**src/rtl/adc_seq_pkg.sv**
```systemverilog
// Shared types and sizing for the ADC measurement sequencer.
// Optional build macro: ADC_SEQ_AVERAGING_EN (multi-sample averaging).
package adc_seq_pkg;

  typedef enum logic [2:0] {
    IDLE,
    SETTLE,
    READ,
    WAIT_CC_LOW,
    DONE
  } seq_state_e;

  localparam int unsigned SAMPLE_CNT_W     = 4;
  localparam int unsigned MAX_LOG2_SAMPLES = 3;

  // Accumulator holds up to 8 full-scale samples without overflow.
  function automatic int unsigned acc_width(input int unsigned adc_width);
    return adc_width + MAX_LOG2_SAMPLES;
  endfunction

endpackage

```
**src/rtl/adc_seq_timer.sv**
```systemverilog
// Loadable down-counter with zero flag, shared by settle and timeout phases.
module adc_seq_timer #(
  parameter int unsigned WIDTH = 14
) (
  input  logic             clk,
  input  logic             rst,
  input  logic             load,
  input  logic [WIDTH-1:0] load_value,
  input  logic             dec,
  output logic             zero_c
);

  logic [WIDTH-1:0] cnt_q;

  // Load has priority; decrement saturates at zero.
  always_ff @(posedge clk) begin
    if (rst) begin
      cnt_q <= '0;
    end else if (load) begin
      cnt_q <= load_value;
    end else if (dec && (cnt_q != '0)) begin
      cnt_q <= cnt_q - WIDTH'(1);
    end
  end

  assign zero_c = (cnt_q == '0);

endmodule

```
**src/rtl/adc_measurement_sequencer.sv**
```systemverilog
// Command-driven sensor/ADC power-up, settle, conversion and result return.
// Optional build macro: ADC_SEQ_AVERAGING_EN (1..8 samples averaged);
// without it exactly one sample is taken and returned unshifted.
module adc_measurement_sequencer
  import adc_seq_pkg::*;
#(
  parameter int unsigned SETTLE_TICKS  = 136,
  parameter int unsigned TIMEOUT_TICKS = 13560,
  parameter int unsigned ADC_WIDTH     = 16
) (
  input  logic                 clk,
  input  logic                 rst,
  input  logic                 abort,
  input  logic                 cmd_valid,
  output logic                 cmd_ready,
  input  logic [2:0]           cmd_sens_config,
  input  logic [1:0]           cmd_log2_samples,
  input  logic                 cmd_keep_powered,
  output logic                 rsp_valid,
  input  logic                 rsp_ready,
  output logic [ADC_WIDTH-1:0] rsp_value,
  output logic                 rsp_timeout,
  output logic [2:0]           sens_config,
  output logic                 sens_enable,
  output logic                 sens_read,
  output logic                 adc_enable,
  output logic                 adc_read,
  input  logic                 adc_conversion_complete,
  input  logic [ADC_WIDTH-1:0] adc_value
);

  localparam int unsigned MAX_TICKS = (SETTLE_TICKS > TIMEOUT_TICKS) ? SETTLE_TICKS : TIMEOUT_TICKS;
  localparam int unsigned TMR_W     = (MAX_TICKS > 2) ? $clog2(MAX_TICKS) : 1;

  seq_state_e              state_q, state_d;
  logic                    clear_c;
  logic                    enable_q, enable_d;
  logic                    read_q, read_d;
  logic                    powered_q, powered_d;
  logic                    keep_q, keep_d;
  logic [SAMPLE_CNT_W-1:0] sample_cnt_q, sample_cnt_d, samples_c;
  logic                    cmd_ready_d, rsp_valid_d, rsp_timeout_d;
  logic [ADC_WIDTH-1:0]    rsp_value_d, result_c;
  logic [2:0]              sens_config_d;
  logic                    tmr_load, tmr_dec, tmr_zero_c;
  logic [TMR_W-1:0]        tmr_load_value;

  assign clear_c = rst || abort;

`ifdef ADC_SEQ_AVERAGING_EN
  localparam int unsigned ACC_W = acc_width(ADC_WIDTH);
  logic [ACC_W-1:0] acc_q, acc_d, acc_add_c;
  logic [1:0]       log2_q;

  // Sample count for this command is latched at accept.
  always_ff @(posedge clk) begin
    if (clear_c) begin
      log2_q <= '0;
    end else if ((state_q == IDLE) && cmd_valid) begin
      log2_q <= cmd_log2_samples;
    end
  end

  assign samples_c = SAMPLE_CNT_W'(1) << cmd_log2_samples;
  assign acc_add_c = acc_q + ACC_W'(adc_value);
  assign result_c  = ADC_WIDTH'(acc_q >> log2_q);
`else
  logic [ADC_WIDTH-1:0] acc_q, acc_d, acc_add_c;
  logic                 unused_log2;

  assign unused_log2 = ^cmd_log2_samples;
  assign samples_c   = SAMPLE_CNT_W'(1);
  assign acc_add_c   = adc_value;
  assign result_c    = acc_q;
`endif

  adc_seq_timer #(
    .WIDTH (TMR_W)
  ) u_timer (
    .clk        (clk),
    .rst        (clear_c),
    .load       (tmr_load),
    .load_value (tmr_load_value),
    .dec        (tmr_dec),
    .zero_c     (tmr_zero_c)
  );

  // State and registered outputs; reset and abort both return to idle.
  always_ff @(posedge clk) begin
    if (clear_c) begin
      state_q      <= IDLE;
      cmd_ready    <= 1'b1;
      rsp_valid    <= 1'b0;
      rsp_value    <= '0;
      rsp_timeout  <= 1'b0;
      sens_config  <= '0;
      enable_q     <= 1'b0;
      read_q       <= 1'b0;
      powered_q    <= 1'b0;
      keep_q       <= 1'b0;
      sample_cnt_q <= '0;
      acc_q        <= '0;
    end else begin
      state_q      <= state_d;
      cmd_ready    <= cmd_ready_d;
      rsp_valid    <= rsp_valid_d;
      rsp_value    <= rsp_value_d;
      rsp_timeout  <= rsp_timeout_d;
      sens_config  <= sens_config_d;
      enable_q     <= enable_d;
      read_q       <= read_d;
      powered_q    <= powered_d;
      keep_q       <= keep_d;
      sample_cnt_q <= sample_cnt_d;
      acc_q        <= acc_d;
    end
  end

  // Next-state and next-output decode; everything holds unless changed.
  always_comb begin
    state_d        = state_q;
    cmd_ready_d    = cmd_ready;
    rsp_valid_d    = rsp_valid;
    rsp_value_d    = rsp_value;
    rsp_timeout_d  = rsp_timeout;
    sens_config_d  = sens_config;
    enable_d       = enable_q;
    read_d         = read_q;
    powered_d      = powered_q;
    keep_d         = keep_q;
    sample_cnt_d   = sample_cnt_q;
    acc_d          = acc_q;
    tmr_load       = 1'b0;
    tmr_load_value = '0;
    tmr_dec        = 1'b0;

    unique case (state_q)
      IDLE: begin
        if (cmd_valid) begin
          cmd_ready_d   = 1'b0;
          sens_config_d = cmd_sens_config;
          keep_d        = cmd_keep_powered;
          enable_d      = 1'b1;
          powered_d     = 1'b1;
          sample_cnt_d  = samples_c;
          acc_d         = '0;
          rsp_value_d   = '0;
          rsp_timeout_d = 1'b0;
          tmr_load      = 1'b1;
          // Already powered with the same configuration: sensor is settled.
          if (powered_q && (cmd_sens_config == sens_config)) begin
            state_d        = READ;
            read_d         = 1'b1;
            tmr_load_value = TMR_W'(TIMEOUT_TICKS - 1);
          end else begin
            state_d        = SETTLE;
            tmr_load_value = TMR_W'(SETTLE_TICKS - 1);
          end
        end
      end
      SETTLE: begin
        if (tmr_zero_c) begin
          state_d        = READ;
          read_d         = 1'b1;
          tmr_load       = 1'b1;
          tmr_load_value = TMR_W'(TIMEOUT_TICKS - 1);
        end else begin
          tmr_dec = 1'b1;
        end
      end
      READ: begin
        if (adc_conversion_complete) begin
          acc_d   = acc_add_c;
          read_d  = 1'b0;
          state_d = WAIT_CC_LOW;
        end else if (tmr_zero_c) begin
          // A timeout always powers the sensor down.
          read_d        = 1'b0;
          enable_d      = 1'b0;
          powered_d     = 1'b0;
          rsp_valid_d   = 1'b1;
          rsp_value_d   = '0;
          rsp_timeout_d = 1'b1;
          state_d       = DONE;
        end else begin
          tmr_dec = 1'b1;
        end
      end
      WAIT_CC_LOW: begin
        if (!adc_conversion_complete) begin
          if (sample_cnt_q == SAMPLE_CNT_W'(1)) begin
            rsp_valid_d = 1'b1;
            rsp_value_d = result_c;
            if (!keep_q) begin
              enable_d  = 1'b0;
              powered_d = 1'b0;
            end
            state_d = DONE;
          end else begin
            sample_cnt_d   = sample_cnt_q - SAMPLE_CNT_W'(1);
            read_d         = 1'b1;
            tmr_load       = 1'b1;
            tmr_load_value = TMR_W'(TIMEOUT_TICKS - 1);
            state_d        = READ;
          end
        end
      end
      DONE: begin
        if (rsp_ready) begin
          rsp_valid_d   = 1'b0;
          rsp_value_d   = '0;
          rsp_timeout_d = 1'b0;
          cmd_ready_d   = 1'b1;
          state_d       = IDLE;
        end
      end
      default: begin
        state_d = IDLE;
      end
    endcase
  end

  assign sens_enable = enable_q;
  assign adc_enable  = enable_q;
  assign sens_read   = read_q;
  assign adc_read    = read_q;

endmodule

```
**config.mk**
```make
export PLATFORM = asap7
export DESIGN_NAME = adc_measurement_sequencer
export DESIGN_NICKNAME = d
export VERILOG_FILES = /design/src/rtl/adc_seq_pkg.sv /design/src/rtl/adc_seq_timer.sv /design/src/rtl/adc_measurement_sequencer.sv
export SDC_FILE = /design/constraint.sdc
export NUM_CORES = 1
export LEC_CHECK = 0
export ABC_AREA = 1
export BUFFER_PORTS_ARGS = -buffer_cell BUFx4_ASAP7_75t_R
export CORE_ASPECT_RATIO = 0.9
export CORE_MARGIN = 1
export CORE_UTILIZATION = 47
export CORNER = TC
export DETAILED_ROUTE_END_ITERATION = 10
export PLACE_DENSITY = 0.73
export RECOVER_POWER = 100
export SYNTH_ARGS = -nofsm -noshare
export SYNTH_HDL_FRONTEND = slang
export SYNTH_SLANG_ARGS = --single-unit
```
**constraint.sdc**
```tcl
# times in ps, capacitances in fF
create_clock -name clk -period 450 [get_ports clk]
set_input_delay 135 -clock clk [delete_from_list [all_inputs] [get_ports clk]]
set_output_delay 135 -clock clk [all_outputs]
set_load 5 [all_outputs]
```
* Word-level counts from Yosys, hierarchy flattened
Index checks and enable logic that the tools add are counted.
Storage, ports and cells: memories 0, latch bits 0, register bits 62, memory bits (writable) 0, logic and storage cells 118, bits in read-only memories 0, output and inout bits 26
Operators by class: bitwise operators 0, $add $sub $neg 2, muxes and demuxes 61, order comparisons 0, reduce and logical (&&, ||, !) cells 25, multiply operators 0, div/mod/pow operators 0, shift-type cells 0, eq/ne operators 18
Operator list (count):
- two-way mux 16 bit | 7
- two-way mux 14 bit | 7
- case mux 16 bit (4 select lines) | 1
- case mux 14 bit (3 select lines) | 1
- case mux 16 bit (2 select lines) | 1
- two-way mux 1 bit | 24
- inequality test 2 bit, second input constant | 11
- two-way mux 3 bit | 7
- AND reduction 7 bit | 3
- case mux 3 bit (5 select lines) | 1
- logical NOT 14 bit | 1
- nonzero test 14 bit | 1
- subtractor 14 x 1 -> 14 bit, second input constant | 1
- two-way mux 4 bit | 3
- case mux 1 bit (3 select lines) | 4
- AND reduction 5 bit | 2
- nonzero test 3 bit | 3
- case mux 4 bit (2 select lines) | 1
- nonzero test 2 bit | 4
- nonzero test 4 bit | 2
- == test 3 x 2 -> 1 bit, second input constant | 2
- AND reduction 3 bit | 2
- AND reduction 6 bit | 1
- == test 4 x 1 -> 1 bit, second input constant | 1
- other kinds (13) | 15

* Depth between registers and ports, before layout
Gate-level depths: netlist of the first run.
word-level depth 7, mapped depth 11, gate-level depth less buffers 9

* By module
From an unflattened synthesis of the first run, not the netlist that was laid out.
Unflattened totals: cells, all modules 482, area total of the unflattened synthesis 58.480 um^2
Modules (own cells, without submodules):
- adc_measurement_sequencer | times used 1, area an instance 41.349 um^2, cells each 332, sequential area each 13.997 um^2
- adc_seq_timer | times used 1, area an instance 17.132 um^2, cells each 150, sequential area each 4.082 um^2

* Worst setup path before layout of the first run
Ideal clock, no wire load.
path kind in2reg, from input adc_conversion_complete, to register acc_q[11], arrival 284.2 ps, required time 429.6 ps, slack 145.5 ps, stages 6, setup time 20.4 ps, cell sequence INVx1 OR3x1 AND2x2 BUFx2 NAND2x1 AND3x1
On the way: longest elaborated chain between the ends 2
RTL lines:
- start, declared | RTL line adc_measurement_sequencer.sv:28 | input logic adc_conversion_complete,
- inequality test 2 bit (no line)
- AND reduction 3 bit (no line)
- end signal, assigned | RTL line adc_measurement_sequencer.sv:102 | acc_q <= '0;
- end signal, assigned | RTL line adc_measurement_sequencer.sv:115 | acc_q <= acc_d;
- end, declared | RTL line adc_measurement_sequencer.sv:68 | logic [ADC_WIDTH-1:0] acc_q, acc_d, acc_add_c;
Every way passes these cells. A chain may end at the register's enable or synchronous reset.

* Worst setup path in the final report of the first run
from register state_q[1], to register u_timer.cnt_q[13]
On the way: longest elaborated chain between the ends 4, elaborated cells on any way between the ends 10, classes of those cells eq/ne (3); mux (4); reduce/logical (3)
RTL lines:
- start, declared | RTL line adc_measurement_sequencer.sv:35 | seq_state_e state_q, state_d;
- start signal, assigned | RTL line adc_measurement_sequencer.sv:104 | state_q <= state_d;
- == test 3 x 2 -> 1 bit or == test 3 x 1 -> 1 bit (tied branches) | RTL line adc_measurement_sequencer.sv:137 | unique case (state_q)
- case mux 1 bit (2 select lines) | RTL line adc_measurement_sequencer.sv:137
- logical AND 1 bit | RTL line adc_seq_timer.sv:21 | end else if (dec && (cnt_q != '0)) begin
- nonzero test 2 bit (no line)
- end signal, assigned | RTL line adc_seq_timer.sv:20 | cnt_q <= load_value;
- end signal, assigned | RTL line adc_seq_timer.sv:22 | cnt_q <= cnt_q - WIDTH'(1);
- end, declared | RTL line adc_seq_timer.sv:13 | logic [WIDTH-1:0] cnt_q;
Several ways; a longest one is shown, not always the timed one.

==> metrics.log, run 1 <==
[metrics] status: finished, final reports clean
[metrics] count of H-tree levels built during CTS: 3
[metrics] iteration-0 DRC count of the detailed router: 60
[metrics] wire length on M3: 419 um
[metrics] critical path cell sequence: NAND2x1, NOR2x2, NAND2x1, BUFx2, NOR3x1, NOR3x1, OAI21x1, NOR2x1, NOR2x1
[metrics] launching element of the worst setup path: state_q[1]
[metrics] cell depth of the worst hold path: 1
[metrics] post-route clock skew: 3.90 ps
[metrics] Crit path buffers/inverters: 1
[metrics] antenna viol nets, final: 0
[metrics] detailed-route via count: 3472
[metrics] instance count of the mapped netlist: 431
[metrics] dominant delay contributor by cell family on the critical path: simple AND/OR/NAND/NOR gates
[metrics] number of warnings reported in the yosys synthesis log: 1
[metrics] largest net degree at the start of global routing: 33
[metrics] total wire length: 877 um
[metrics] number of failing hold endpoints at the final stage: 0
[metrics] Clock transition at path regs: between 20 and 25 ps
[metrics] Area Overhead vs Synth: 15.3%
[metrics] # clock sinks: 62
[metrics] Slew @ Worst Pin: ~150 ps
[metrics] setup repair after global routing missed its margin: no
[metrics] portion of the post-synthesis area used by sequential elements: 34.0%
[metrics] Max stage delay on crit path: 84 ps
[metrics] ratio of cells with drive above 1 in the final layout: around a quarter
[metrics] Period Utilization, post-route: a little under nine tenths
[metrics] width of the chip: around 13 um
[metrics] starting density of the core: 47.6%
[metrics] hold_sp: rsp_timeout
[metrics] time the worst path needs with I/O delays and setup: 387 ps
[metrics] Core Box Area: 112 sq um
[metrics] number of distinct library cells after synthesis: 31
[metrics] global-route wire length before repair: between 1 and 1.5 mm
[metrics] Crit Path Class: flop to flop
[metrics] total congestion overflow after global routing: 0
[metrics] tightest slew margin relative to the limit: 54.0%
[metrics] library cell used as clock root buffer: BUFx4_ASAP7_75t_R
[metrics] Final TNS setup: 0 ps
[metrics] Worst Setup End Kind: flop
[metrics] io pins: 54
[metrics] main combinational cell family by area after synthesis: simple AND/OR/NAND/NOR gates
[metrics] Hold Crit Class: flop to flop
[metrics] Port-buffer cells: 51
[metrics] complex-gate fraction of the synthesized area: 21.8%
[metrics] Worst path depth: 9
[metrics] fill count: 580
[metrics] Pins Over Slew Limit: 0
[metrics] post-synthesis share of cell area spent on full adders, half adders and majority gates: 0%
[metrics] total power: 508 uW
[metrics] number of failing setup endpoints in the final timing report: 0
[metrics] detailed-route vias per instance: roughly 6.2
[metrics] Hold-fix buffers, CTS: 0
[metrics] post-CTS setup buffer count: 0
[metrics] buffers from clock root to sink, at most: 2
[metrics] die outline area: 160 sq um
[metrics] element type at the critical path start: flop
[metrics] NumNets Final: 505
[metrics] Seq cells post-synth: a little over 60
[metrics] post-synthesis area per instance: 0.123 sq um
[metrics] total standard cell area after synthesis: around 53 sq um
[metrics] reg-to-reg startpoint: state_q[1]
[metrics] number of max-capacitance violations reported: 0
[metrics] Initial DRT Pass Iterations: 4
[metrics] master of the slowest instance on the critical path: DFFHQNx1_ASAP7_75t_R
[metrics] number of gates resized after CTS: 0
[metrics] required time at the endpoint of the critical path: 508 ps
[metrics] cell count of the worst reg-to-reg path: 9
[metrics] Max Freq: 2580 MHz
[metrics] Power per Cell Area: 8290 mW/mm^2
[metrics] number of inserted diodes: 0
[metrics] number of global-route vias before repair: 3356
[metrics] Die Y: 12.1 um
[metrics] largest driver fanout on the critical path: 9
[metrics] number of buffers created by CTS: 9
[metrics] area fraction in and, or, nand and nor cells after synthesis: 31.5%
[metrics] data arrival time of the critical path: 445 ps
[metrics] clock latency on the worst-skew pair: 63 ps
[metrics] total length of routed M4 wires: between 40 and 50 um
[metrics] xor and xnor area share after synthesis: 3.05%
[metrics] detailed-placement wirelength estimate: 653 um
[metrics] Post-Syn Nets: 459
[metrics] LEAKAGE: 53.4 nW
[metrics] mean routed wirelength per cell: 1.58 um
[metrics] post-detailed-route DRC marker count: 0
[metrics] final estimated routing congestion in global placement: between 0.5 and 0.6
[metrics] peak supply drop: roughly 4 mV
[metrics] Overall Global Routing Usage: 7.04%
[metrics] Routed M2 length: 362 um
[metrics] row cnt: 37
[metrics] CTS tree: done
[layout by cell type (no fill, tap or decap), types with 4 or more instances in the layout]
cell	Yosys	routed
AO21x1_ASAP7_75t_R	46	46
XOR2x2_ASAP7_75t_R	9	9
NOR3x1_ASAP7_75t_R	5	5
INVx1_ASAP7_75t_R	61	61
NAND3x1_ASAP7_75t_R	20	20
NAND2x1_ASAP7_75t_R	38	42
OR3x1_ASAP7_75t_R	8	8
NOR2x1_ASAP7_75t_R	39	42
BUFx4_ASAP7_75t_R	0	60
DFFHQNx1_ASAP7_75t_R	62	62
OA21x2_ASAP7_75t_R	12	12
AND3x1_ASAP7_75t_R	19	19
AND2x2_ASAP7_75t_R	10	11
NAND2x2_ASAP7_75t_R	8	4
BUFx3_ASAP7_75t_R	4	4
AOI21x1_ASAP7_75t_R	36	36
OAI21x1_ASAP7_75t_R	16	16
[per-layer routing]
metal  up-vias  global-route usage, %  share of wire, %
M1        1468                      -                 -
M3         143                   13.0                48
M6           0                      0                 0
M7           -                      0                 0
M5           0                   3.43               5.4
M4          56                   2.39               5.5
M2        1805                   15.8                41
[synthesized netlist by cell type]
library cell	count	area, sq um
AND2x2_ASAP7_75t_R	10	0.875
AND2x4_ASAP7_75t_R	1	0.146
AND3x1_ASAP7_75t_R	19	1.66
AND4x1_ASAP7_75t_R	1	0.102
AO21x1_ASAP7_75t_R	46	4.02
AOI211x1_ASAP7_75t_R	1	0.175
AOI21x1_ASAP7_75t_R	36	4.20
BUFx2_ASAP7_75t_R	13	0.948
BUFx3_ASAP7_75t_R	4	0.350
BUFx4f_ASAP7_75t_R	2	0.233
BUFx6f_ASAP7_75t_R	3	0.437
DFFHQNx1_ASAP7_75t_R	62	18.1
INVx1_ASAP7_75t_R	61	2.67
INVx2_ASAP7_75t_R	2	0.117
INVx3_ASAP7_75t_R	2	0.146
INVx4_ASAP7_75t_R	2	0.175
NAND2x1_ASAP7_75t_R	38	3.32
NAND2x2_ASAP7_75t_R	8	1.17
NAND3x1_ASAP7_75t_R	20	3.21
NOR2x1_ASAP7_75t_R	39	3.41
NOR2x2_ASAP7_75t_R	6	0.875
NOR3x1_ASAP7_75t_R	5	0.802
NOR3x2_ASAP7_75t_R	1	0.292
OA211x2_ASAP7_75t_R	1	0.117
OA21x2_ASAP7_75t_R	12	1.22
OAI21x1_ASAP7_75t_R	16	1.87
OR2x2_ASAP7_75t_R	1	0.0875
OR3x1_ASAP7_75t_R	8	0.700
OR4x1_ASAP7_75t_R	1	0.102
XNOR2x1_ASAP7_75t_R	1	0.175
XOR2x2_ASAP7_75t_R	9	1.44
[final timing paths]
path / endpoint / slack [ps]
max reg2reg: u_timer.cnt_q[13] / 63
min reg2reg: rsp_timeout / 53
max: u_timer.cnt_q[13] / 63
min: rsp_timeout / 53
[final cells by class]
type / count / area, sq um / area share [%]
multi-input combinational: 280 / 29.5 / 48.2
sequential: 62 / 18.1 / 29.5
timing repair buffer: 57 / 5.77 / 9.42
inverter: 67 / 3.11 / 5.07
clock buffer: 13 / 2.35 / 3.83
tap: 74 / 2.16 / 3.52
clock inverter: 3 / 0.292 / 0.476
[per-stage QoR]
stage | hold WS, ps | util, % | cell area [sq um] | setup slack, ps | cells
6_report | 53.1 | 54.9 | 61.3 | 62.9 | 556
3_3_place_gp | 53.4 | 52.9 | 59.1 | 78.4 | 540
2_1_floorplan | 51.4 | - | 53.1 | 145 | 431
5_1_grt | 55.8 | 54.9 | 61.3 | 50.3 | 556
3_5_place_dp | 53.6 | 52.9 | 59.1 | 77.7 | 540
4_1_cts | 53.6 | 55.3 | 61.7 | 102 | 556
[cell families (layout without fill, tap and decap cells)]
family,count (synthesis),count (layout)
simple gates,158,158
compound gates,112,112
buf+inv,89,140
xor+xnor,10,10
flops,62,62
[report_power, final]
part | total [mW] | internal [mW] | switching (mW) | leakage (nW)
sequential | 0.183 | 0.175 | 0.00822 | 13.7
clock | 0.178 | 0.110 | 0.0684 | 3.72
combinational | 0.146 | 0.0564 | 0.0898 | 36.0
[worst reg2reg max path: stages, from the launching register on]
cell                  delay [ps]
DFFHQNx1_ASAP7_75t_R          84
NAND2x1_ASAP7_75t_R           46
NOR2x2_ASAP7_75t_R            29
NAND2x1_ASAP7_75t_R           51
BUFx2_ASAP7_75t_R             48
NOR3x1_ASAP7_75t_R            20
NOR3x1_ASAP7_75t_R            38
OAI21x1_ASAP7_75t_R           33
NOR2x1_ASAP7_75t_R            20
NOR2x1_ASAP7_75t_R            13
[flip-flops by register name, summed over array words and instances (netlist names)]
signal and count:
sample_cnt_q 4, rsp_valid 1, cmd_ready 1, state_q 3, rsp_timeout 1, rsp_value 16, sens_config 3, acc_q 16
keep_q 1, u_timer.cnt_q 14, adc_read 1, powered_q 1
No activity file was read; power rests on OpenSTA's default activity.
==> inputs of run 2 (changes only) <==
--- a/config.mk
+++ b/config.mk
@@ -6,14 +6,15 @@
 export NUM_CORES = 1
 export LEC_CHECK = 0
 export ABC_AREA = 1
-export BUFFER_PORTS_ARGS = -buffer_cell BUFx4_ASAP7_75t_R
 export CORE_ASPECT_RATIO = 0.9
 export CORE_MARGIN = 1
 export CORE_UTILIZATION = 47
 export CORNER = TC
 export DETAILED_ROUTE_END_ITERATION = 10
-export PLACE_DENSITY = 0.73
+export DONT_BUFFER_PORTS = 1
+export PLACE_DENSITY = 0.68
 export RECOVER_POWER = 100
+export SLEW_MARGIN = 40
 export SYNTH_ARGS = -nofsm -noshare
 export SYNTH_HDL_FRONTEND = slang
 export SYNTH_SLANG_ARGS = --single-unit
==> metrics.log, run 2 (synthesized netlist as in run 1, its figures left out) <==
[metrics] required time at the endpoint of the critical path: 507 ps (about the same)
[metrics] Crit Path Class: flop to flop
[metrics] Port-buffer cells: 0 (-100%)
[metrics] area taken by multi-input logic gates: 29.6 sq um (+0.40%)
[metrics] die outline area: 160 sq um (unchanged)
[metrics] detailed-route via count: 3282 (-5.5%)
[metrics] Final Instance Area: 55.3 sq um (-9.8%)
[metrics] Die Y: 12.1 um (unchanged)
[metrics] Hold Crit Class: flop to flop
[metrics] post-CTS setup buffer count: 0 (unchanged)
[metrics] detailed-route vias per instance: 6.52 (+4.5%)
[metrics] leading cell type in the layout, fill and taps excluded: DFFHQNx1_ASAP7_75t_R
[metrics] number of gates resized after CTS: 0 (unchanged)
[metrics] number of buffers created by CTS: 9 (unchanged)
[metrics] library cell used as clock root buffer: BUFx4_ASAP7_75t_R
[metrics] element type at the critical path start: flop
[metrics] clock latency on the worst-skew pair: 63 ps (about the same)
[metrics] Overall Global Routing Usage: 7.12% (+0.087 points)
[metrics] row cnt: 37 (unchanged)
[metrics] area used by sequential logic in the layout: 18.1 sq um (unchanged)
[metrics] Power per Cell Area: 8140 mW/mm^2 (-1.7%)
[metrics] Period Utilization, post-route: 85.0% (-1.1 points)
[metrics] mean routed wirelength per cell: 1.73 um (+9.8%)
[metrics] largest driver fanout on the critical path: 9 (unchanged)
[metrics] Pins Over Slew Limit: 0 (unchanged)
[metrics] number of inserted diodes: 0 (unchanged)
[metrics] NumNets Final: 453 (-10%)
[metrics] Hold-fix buffers, CTS: 0 (unchanged)
[metrics] number of failing hold endpoints at the final stage: 0 (unchanged)
[metrics] reg-to-reg startpoint: state_q[0]
[metrics] count of H-tree levels built during CTS: 3 (unchanged)
[metrics] status: finished, final reports clean
[metrics] data arrival time of the critical path: 439 ps (-6 ps)
[metrics] Worst R2R End: u_timer.cnt_q[12]
[metrics] LEAKAGE: 43.2 nW (-19%)
[metrics] largest registers: acc_q (16), rsp_value (16), u_timer.cnt_q (14)
[metrics] time the worst path needs with I/O delays and setup: 382 ps (-4.74 ps)
[metrics] iteration-0 DRC count of the detailed router: 92 (+53%)
[metrics] Slew @ Worst Pin: 163 ps (+16.1 ps)
[metrics] Area after DPL: 53.8 sq um (-9.0%)
[metrics] post-route clock skew: 4.42 ps (+0.522 ps)
[metrics] Initial DRT Pass Iterations: 3 (-1)
[metrics] final estimated routing congestion in global placement: 0.559 (-1.4%)
[metrics] launching element of the worst setup path: state_q[0]
[metrics] ratio of cells with drive above 1 in the final layout: 16.3% (-8.8 points)
[metrics] starting density of the core: 47.6% (unchanged)
[metrics] setup repair after global routing missed its margin: no
[metrics] CTS tree: done
[metrics] number of global-route vias before repair: 3206 (-4.5%)
[metrics] Final TNS setup: 0 ps (unchanged)
[metrics] io pins: 54 (unchanged)
[metrics] cell count of the worst reg-to-reg path: 9 (unchanged)
[metrics] Core Box Area: 112 sq um (unchanged)
[metrics] largest net degree at the start of global routing: 33 (unchanged)
[metrics] tightest slew margin relative to the limit: 49.0% (-5.0 points)
[metrics] global-route wire length before repair: 1.48 mm (+0.82%)
[metrics] Worst Setup End Kind: flop
[metrics] buffers from clock root to sink, at most: 2 (unchanged)
[metrics] # clock sinks: 62 (unchanged)
[metrics] endpoint of the most critical setup path: u_timer.cnt_q[12]
[metrics] cell depth of the worst hold path: 1 (unchanged)
[metrics] slack of the worst reg-to-reg path: 68 ps (+5 ps)
[metrics] number of max-capacitance violations reported: 0 (unchanged)
[metrics] Clock transition at path regs: 22 ps (about the same)
[metrics] fill count: 593 (+2.2%)
[metrics] detailed-placement wirelength estimate: 647 um (-0.83%)
[metrics] highest-count cells in the layout ignoring fill and taps: DFFHQNx1_ASAP7_75t_R, INVx1_ASAP7_75t_R, AO21x1_ASAP7_75t_R, NAND2x1_ASAP7_75t_R, NOR2x1_ASAP7_75t_R
[metrics] number of failing setup endpoints in the final timing report: 0 (unchanged)
[metrics] total congestion overflow after global routing: 0 (unchanged)
[metrics] Area Overhead vs Synth: 4.01%
[metrics] total wire length: 871 um (-0.68%)
[metrics] peak supply drop: 3.07 mV (-23%)
[metrics] Max Freq: 2620 MHz (+1.2%)
[metrics] post-detailed-route DRC marker count: 0 (unchanged)
[metrics] width of the chip: 13.2 um (unchanged)
[metrics] antenna viol nets, final: 0 (unchanged)
## run 2: changes by cell type in the layout (fill, tap and decap cells not counted), sizes merged
| cell | delta |
|---|---|
| BUF | -52 |
| INV | -1 |
## run 2: where the power goes
| group | internal (mW) | total [mW] | switching [mW] |
|---|---|---|---|
| Clock | 0.0699 | 0.129 | 0.0595 |
| Sequential | 0.175 | 0.184 | 0.00886 |
| Combinational | 0.0490 | 0.137 | 0.0874 |
## run 2: area by class of cell
cell class	count	area share, %
clock buffer	13	3.01
clock inverter	2	0.264
inverter	67	5.62
multi-input combinational	280	53.6
sequential	62	32.7
tap	74	3.91
timing repair buffer	5	0.871
## run 2: per-layer routing
layer	share of wire, %	GRT usage [%]	wire length (um)
M2	41	16.1	360
M3	46	12.5	398
M4	6.3	3.35	55
M5	6.5	3.43	57
M6	0	0	0
M7	0	0	0
## run 2: worst max-delay path, cell delays in order (launching register included)
cell and delay (ps):
DFFHQNx1_ASAP7_75t_R 84, NAND2x1_ASAP7_75t_R 49, NOR2x2_ASAP7_75t_R 28, NAND2x1_ASAP7_75t_R 52, BUFx3_ASAP7_75t_R 42, NOR3x1_ASAP7_75t_R 18, NOR3x1_ASAP7_75t_R 38, OAI21x1_ASAP7_75t_R 31
NOR2x1_ASAP7_75t_R 20, NOR2x1_ASAP7_75t_R 12
## run 2: per-stage QoR
stage | power (mW) | util [%] | std cells | setup slack (ps) | hold WS (ps)
after floorplan | 0.322 | - | 431 | 145 | 51.4
final | 0.450 | 49.5 | 503 | 67.6 | 52.8
after global routing | 0.466 | 49.5 | 503 | 47.2 | 55.2
after global placement | 0.329 | 48.2 | 488 | 105 | 53.1
after detailed placement | 0.330 | 48.2 | 488 | 106 | 53.2
after CTS | 0.455 | 49.8 | 503 | 101 | 53.1
## run 2: worst min-delay path by stage
stage / from / end / slack, ps
after detailed placement: rsp_timeout / rsp_timeout / 53
after CTS: rsp_timeout / rsp_timeout / 53
final: rsp_timeout / rsp_timeout / 53
after floorplan: rsp_timeout / rsp_timeout / 51
after global placement: rsp_valid / rsp_valid / 53
after global routing: rsp_timeout / rsp_timeout / 55
==> inputs of run 3 (changes only) <==
--- a/config.mk
+++ b/config.mk
@@ -12,7 +12,7 @@
 export CORNER = TC
 export DETAILED_ROUTE_END_ITERATION = 10
 export DONT_BUFFER_PORTS = 1
-export PLACE_DENSITY = 0.68
+export PLACE_DENSITY = 0.71
 export RECOVER_POWER = 100
 export SLEW_MARGIN = 40
 export SYNTH_ARGS = -nofsm -noshare
==> constraint.sdc (replaced) <==
# times in ps, capacitances in fF
create_clock -name clk -period 330 [get_ports clk]
set_input_delay 99 -clock clk [delete_from_list [all_inputs] [get_ports clk]]
set_output_delay 99 -clock clk [all_outputs]
set_load 5 [all_outputs]
==> metrics.log, run 3 (synthesized netlist as in run 1, its figures left out) <==
[metrics] number of max-capacitance violations reported: 0 (unchanged)
[metrics] Slew @ Worst Pin: 132 ps (-31.4 ps)
[metrics] reg-to-reg startpoint: state_q[2]
[metrics] fill count: 564 (-4.9%)
[metrics] number of failing hold endpoints at the final stage: 0 (unchanged)
[metrics] Worst R2R End: acc_q[2]
[metrics] Routed M2 length: 366 um (+1.7%)
[metrics] post-route clock skew: 4.34 ps (-0.0814 ps)
[metrics] NumNets Final: 467 (+3.1%)
[metrics] wire length on M3: 402 um (+1.0%)
[metrics] post-placement worst setup slack: 7.41 ps (-98.4 ps)
[metrics] Area Overhead vs Synth: 8.51%
[metrics] post-detailed-route DRC marker count: 0 (unchanged)
[metrics] status: finished, final reports clean
[metrics] critical path cell sequence: BUFx6f, BUFx2, NAND2x1, OR3x1, AND2x2, BUFx3, AO21x1, AND3x1
[metrics] master of the slowest instance on the critical path: DFFHQNx1_ASAP7_75t_R
[metrics] final estimated routing congestion in global placement: 0.566 (+1.2%)
[metrics] Core Box Area: 112 sq um (unchanged)
[metrics] buffers from clock root to sink, at most: 2 (unchanged)
[metrics] Hold-fix buffers, CTS: 0 (unchanged)
[metrics] Hold Crit Class: input port to flop
[metrics] highest-count cells in the layout ignoring fill and taps: INVx1_ASAP7_75t_R, DFFHQNx1_ASAP7_75t_R, AO21x1_ASAP7_75t_R, NAND2x1_ASAP7_75t_R, NOR2x1_ASAP7_75t_R
[metrics] Final TNS setup: 0 ps (unchanged)
[metrics] largest net degree at the start of global routing: 33 (unchanged)
[metrics] mean routed wirelength per cell: 1.73 um (about the same)
[metrics] Period Utilization, post-route: 96.0% (+11 points)
[metrics] Max Freq: 3160 MHz (+21%)
[metrics] # clock sinks: 62 (unchanged)
[metrics] Endpoint, Worst Hold: keep_q
[metrics] tightest slew margin relative to the limit: 58.8% (+9.8 points)
[metrics] io pins: 54 (unchanged)
[metrics] worst setup slack after layout: 13.1 ps (-54.5 ps)
[metrics] detailed-route via count: 3388 (+3.2%)
[metrics] Die Y: 12.1 um (unchanged)
[metrics] ratio of cells with drive above 1 in the final layout: 20.7% (+4.4 points)
[metrics] number of inserted diodes: 0 (unchanged)
[metrics] Crit path buffers/inverters: 3 (+2)
[metrics] Initial DRT Pass Iterations: 4 (+1)
[metrics] non-filler instance count after layout: 518 (+3.0%)
[metrics] LEAKAGE: 47.4 nW (+9.6%)
[metrics] Port-buffer cells: 0 (unchanged)
[metrics] Crit Path Class: flop to flop
[metrics] count of H-tree levels built during CTS: 3 (unchanged)
[metrics] Power per Cell Area: 11700 mW/mm^2 (+43%)
[metrics] number of buffers created by CTS: 9 (unchanged)
[metrics] detailed-placement wirelength estimate: 665 um (+2.7%)
[metrics] number of global-route vias before repair: 3253 (+1.5%)
[metrics] iteration-0 DRC count of the detailed router: 90 (-2.2%)
[metrics] largest driver fanout on the critical path: 12 (+3)
[metrics] time the worst path needs with I/O delays and setup: 317 ps (-65.5 ps)
[metrics] leading cell type in the layout, fill and taps excluded: INVx1_ASAP7_75t_R
[metrics] Overall Global Routing Usage: 7.23% (+0.10 points)
[metrics] peak supply drop: 4.58 mV (+49%)
[metrics] dominant delay contributor by cell family on the critical path: simple AND/OR/NAND/NOR gates
[metrics] library cell used as clock root buffer: BUFx4_ASAP7_75t_R
[metrics] cell count of the worst reg-to-reg path: 8 (-1)
[metrics] row cnt: 37 (unchanged)
[metrics] Clock transition at path regs: 23 ps (about the same)
[metrics] slack of the worst reg-to-reg path: 13 ps (-55 ps)
[metrics] clock latency on the worst-skew pair: 64 ps (about the same)
[metrics] setup repair after global routing missed its margin: no
[metrics] die outline area: 160 sq um (unchanged)
[metrics] number of failing setup endpoints in the final timing report: 0 (unchanged)
[metrics] global-route wire length before repair: 1.50 mm (+1.4%)
[metrics] Max stage delay on crit path: 75 ps (-9 ps)
[metrics] starting density of the core: 47.6% (unchanged)
[metrics] total power: 674 uW (+50%)
[metrics] data arrival time of the critical path: 369 ps (-70 ps)
[metrics] detailed-route vias per instance: 6.54 (+0.24%)
[metrics] cell depth of the worst hold path: 1 (unchanged)
[metrics] total wire length: 897 um (+3.0%)
[metrics] total length of routed M4 wires: 60 um (+9.1%)
[metrics] total congestion overflow after global routing: 0 (unchanged)
[metrics] Worst Setup End Kind: flop
[metrics] hold_sp: cmd_keep_powered
[metrics] antenna viol nets, final: 0 (unchanged)
[metrics] Pins Over Slew Limit: 0 (unchanged)
[metrics] Final Util: 51.6% (+2.1 points)
[metrics] CTS tree: done
[metrics] number of placed instances, taps included: 497 (+1.8%)
[metrics] required time at the endpoint of the critical path: 382 ps (-125 ps)
[metrics] width of the chip: 13.2 um (unchanged)
[metrics] element type at the critical path start: flop
[metrics] largest registers: acc_q (16), rsp_value (16), u_timer.cnt_q (14)
## run 3: worst max path at each step
stage,from,to,cells after the start
floorplan,u_timer.cnt_q[0],u_timer.cnt_q[10],9
global placement,state_q[2],u_timer.cnt_q[10],9
detailed placement,state_q[2],u_timer.cnt_q[10],9
CTS,state_q[2],u_timer.cnt_q[13],9
global route,state_q[2],acc_q[2],8
finish,state_q[2],acc_q[2],8
## run 3: cell type report
cell class                      instances  area [sq um]  share of cell area [%]
Clock inverter                          3         0.321                   0.556
Timing Repair Buffer                   19          1.79                    3.11
Tap cell                               74          2.16                    3.74
Multi-Input combinational cell        280          30.0                    52.1
Clock buffer                           13          2.11                    3.67
Sequential cell                        62          18.1                    31.4
Inverter                               67          3.11                    5.39
## run 3: per-layer routing
layer	global-route usage, %	vias up	part of all wire, %
M3	13.0	151	45
M1	-	1390	-
M5	4.25	0	7.5
M4	2.46	60	6.7
M2	16.0	1787	41
M7	0	-	0
M6	0	0	0
## run 3: where the power goes
| group | switching [mW] | internal, mW | total [mW] | leakage, nW |
|---|---|---|---|---|
| Clock | 0.0934 | 0.133 | 0.226 | 3.36 |
| Combinational | 0.124 | 0.0735 | 0.197 | 30.2 |
| Sequential | 0.0111 | 0.239 | 0.250 | 13.8 |
| Total | 0.228 | 0.445 | 0.674 | 47.4 |
## run 3: per-stage QoR
stage	hold WS, ps	cell area, sq um
floorplan	51.4	53.1
global placement	53.1	54.8
detailed placement	53.8	54.8
CTS	46.7	57.2
global route	43.5	57.6
finish	49.2	57.6
## run 3: worst register-to-register path, stage by stage (launching register included)
cell                  delay, ps
DFFHQNx1_ASAP7_75t_R         75
BUFx6f_ASAP7_75t_R           31
BUFx2_ASAP7_75t_R            21
NAND2x1_ASAP7_75t_R          26
OR3x1_ASAP7_75t_R            25
AND2x2_ASAP7_75t_R           38
BUFx3_ASAP7_75t_R            41
AO21x1_ASAP7_75t_R           24
AND3x1_ASAP7_75t_R           24
## run 3: what timing repair did
action | 4_1_cts | 5_1_grt
setup endpoints to repair | 0 | 8
setup buffers | 0 | 5
gates resized for setup | 0 | 4
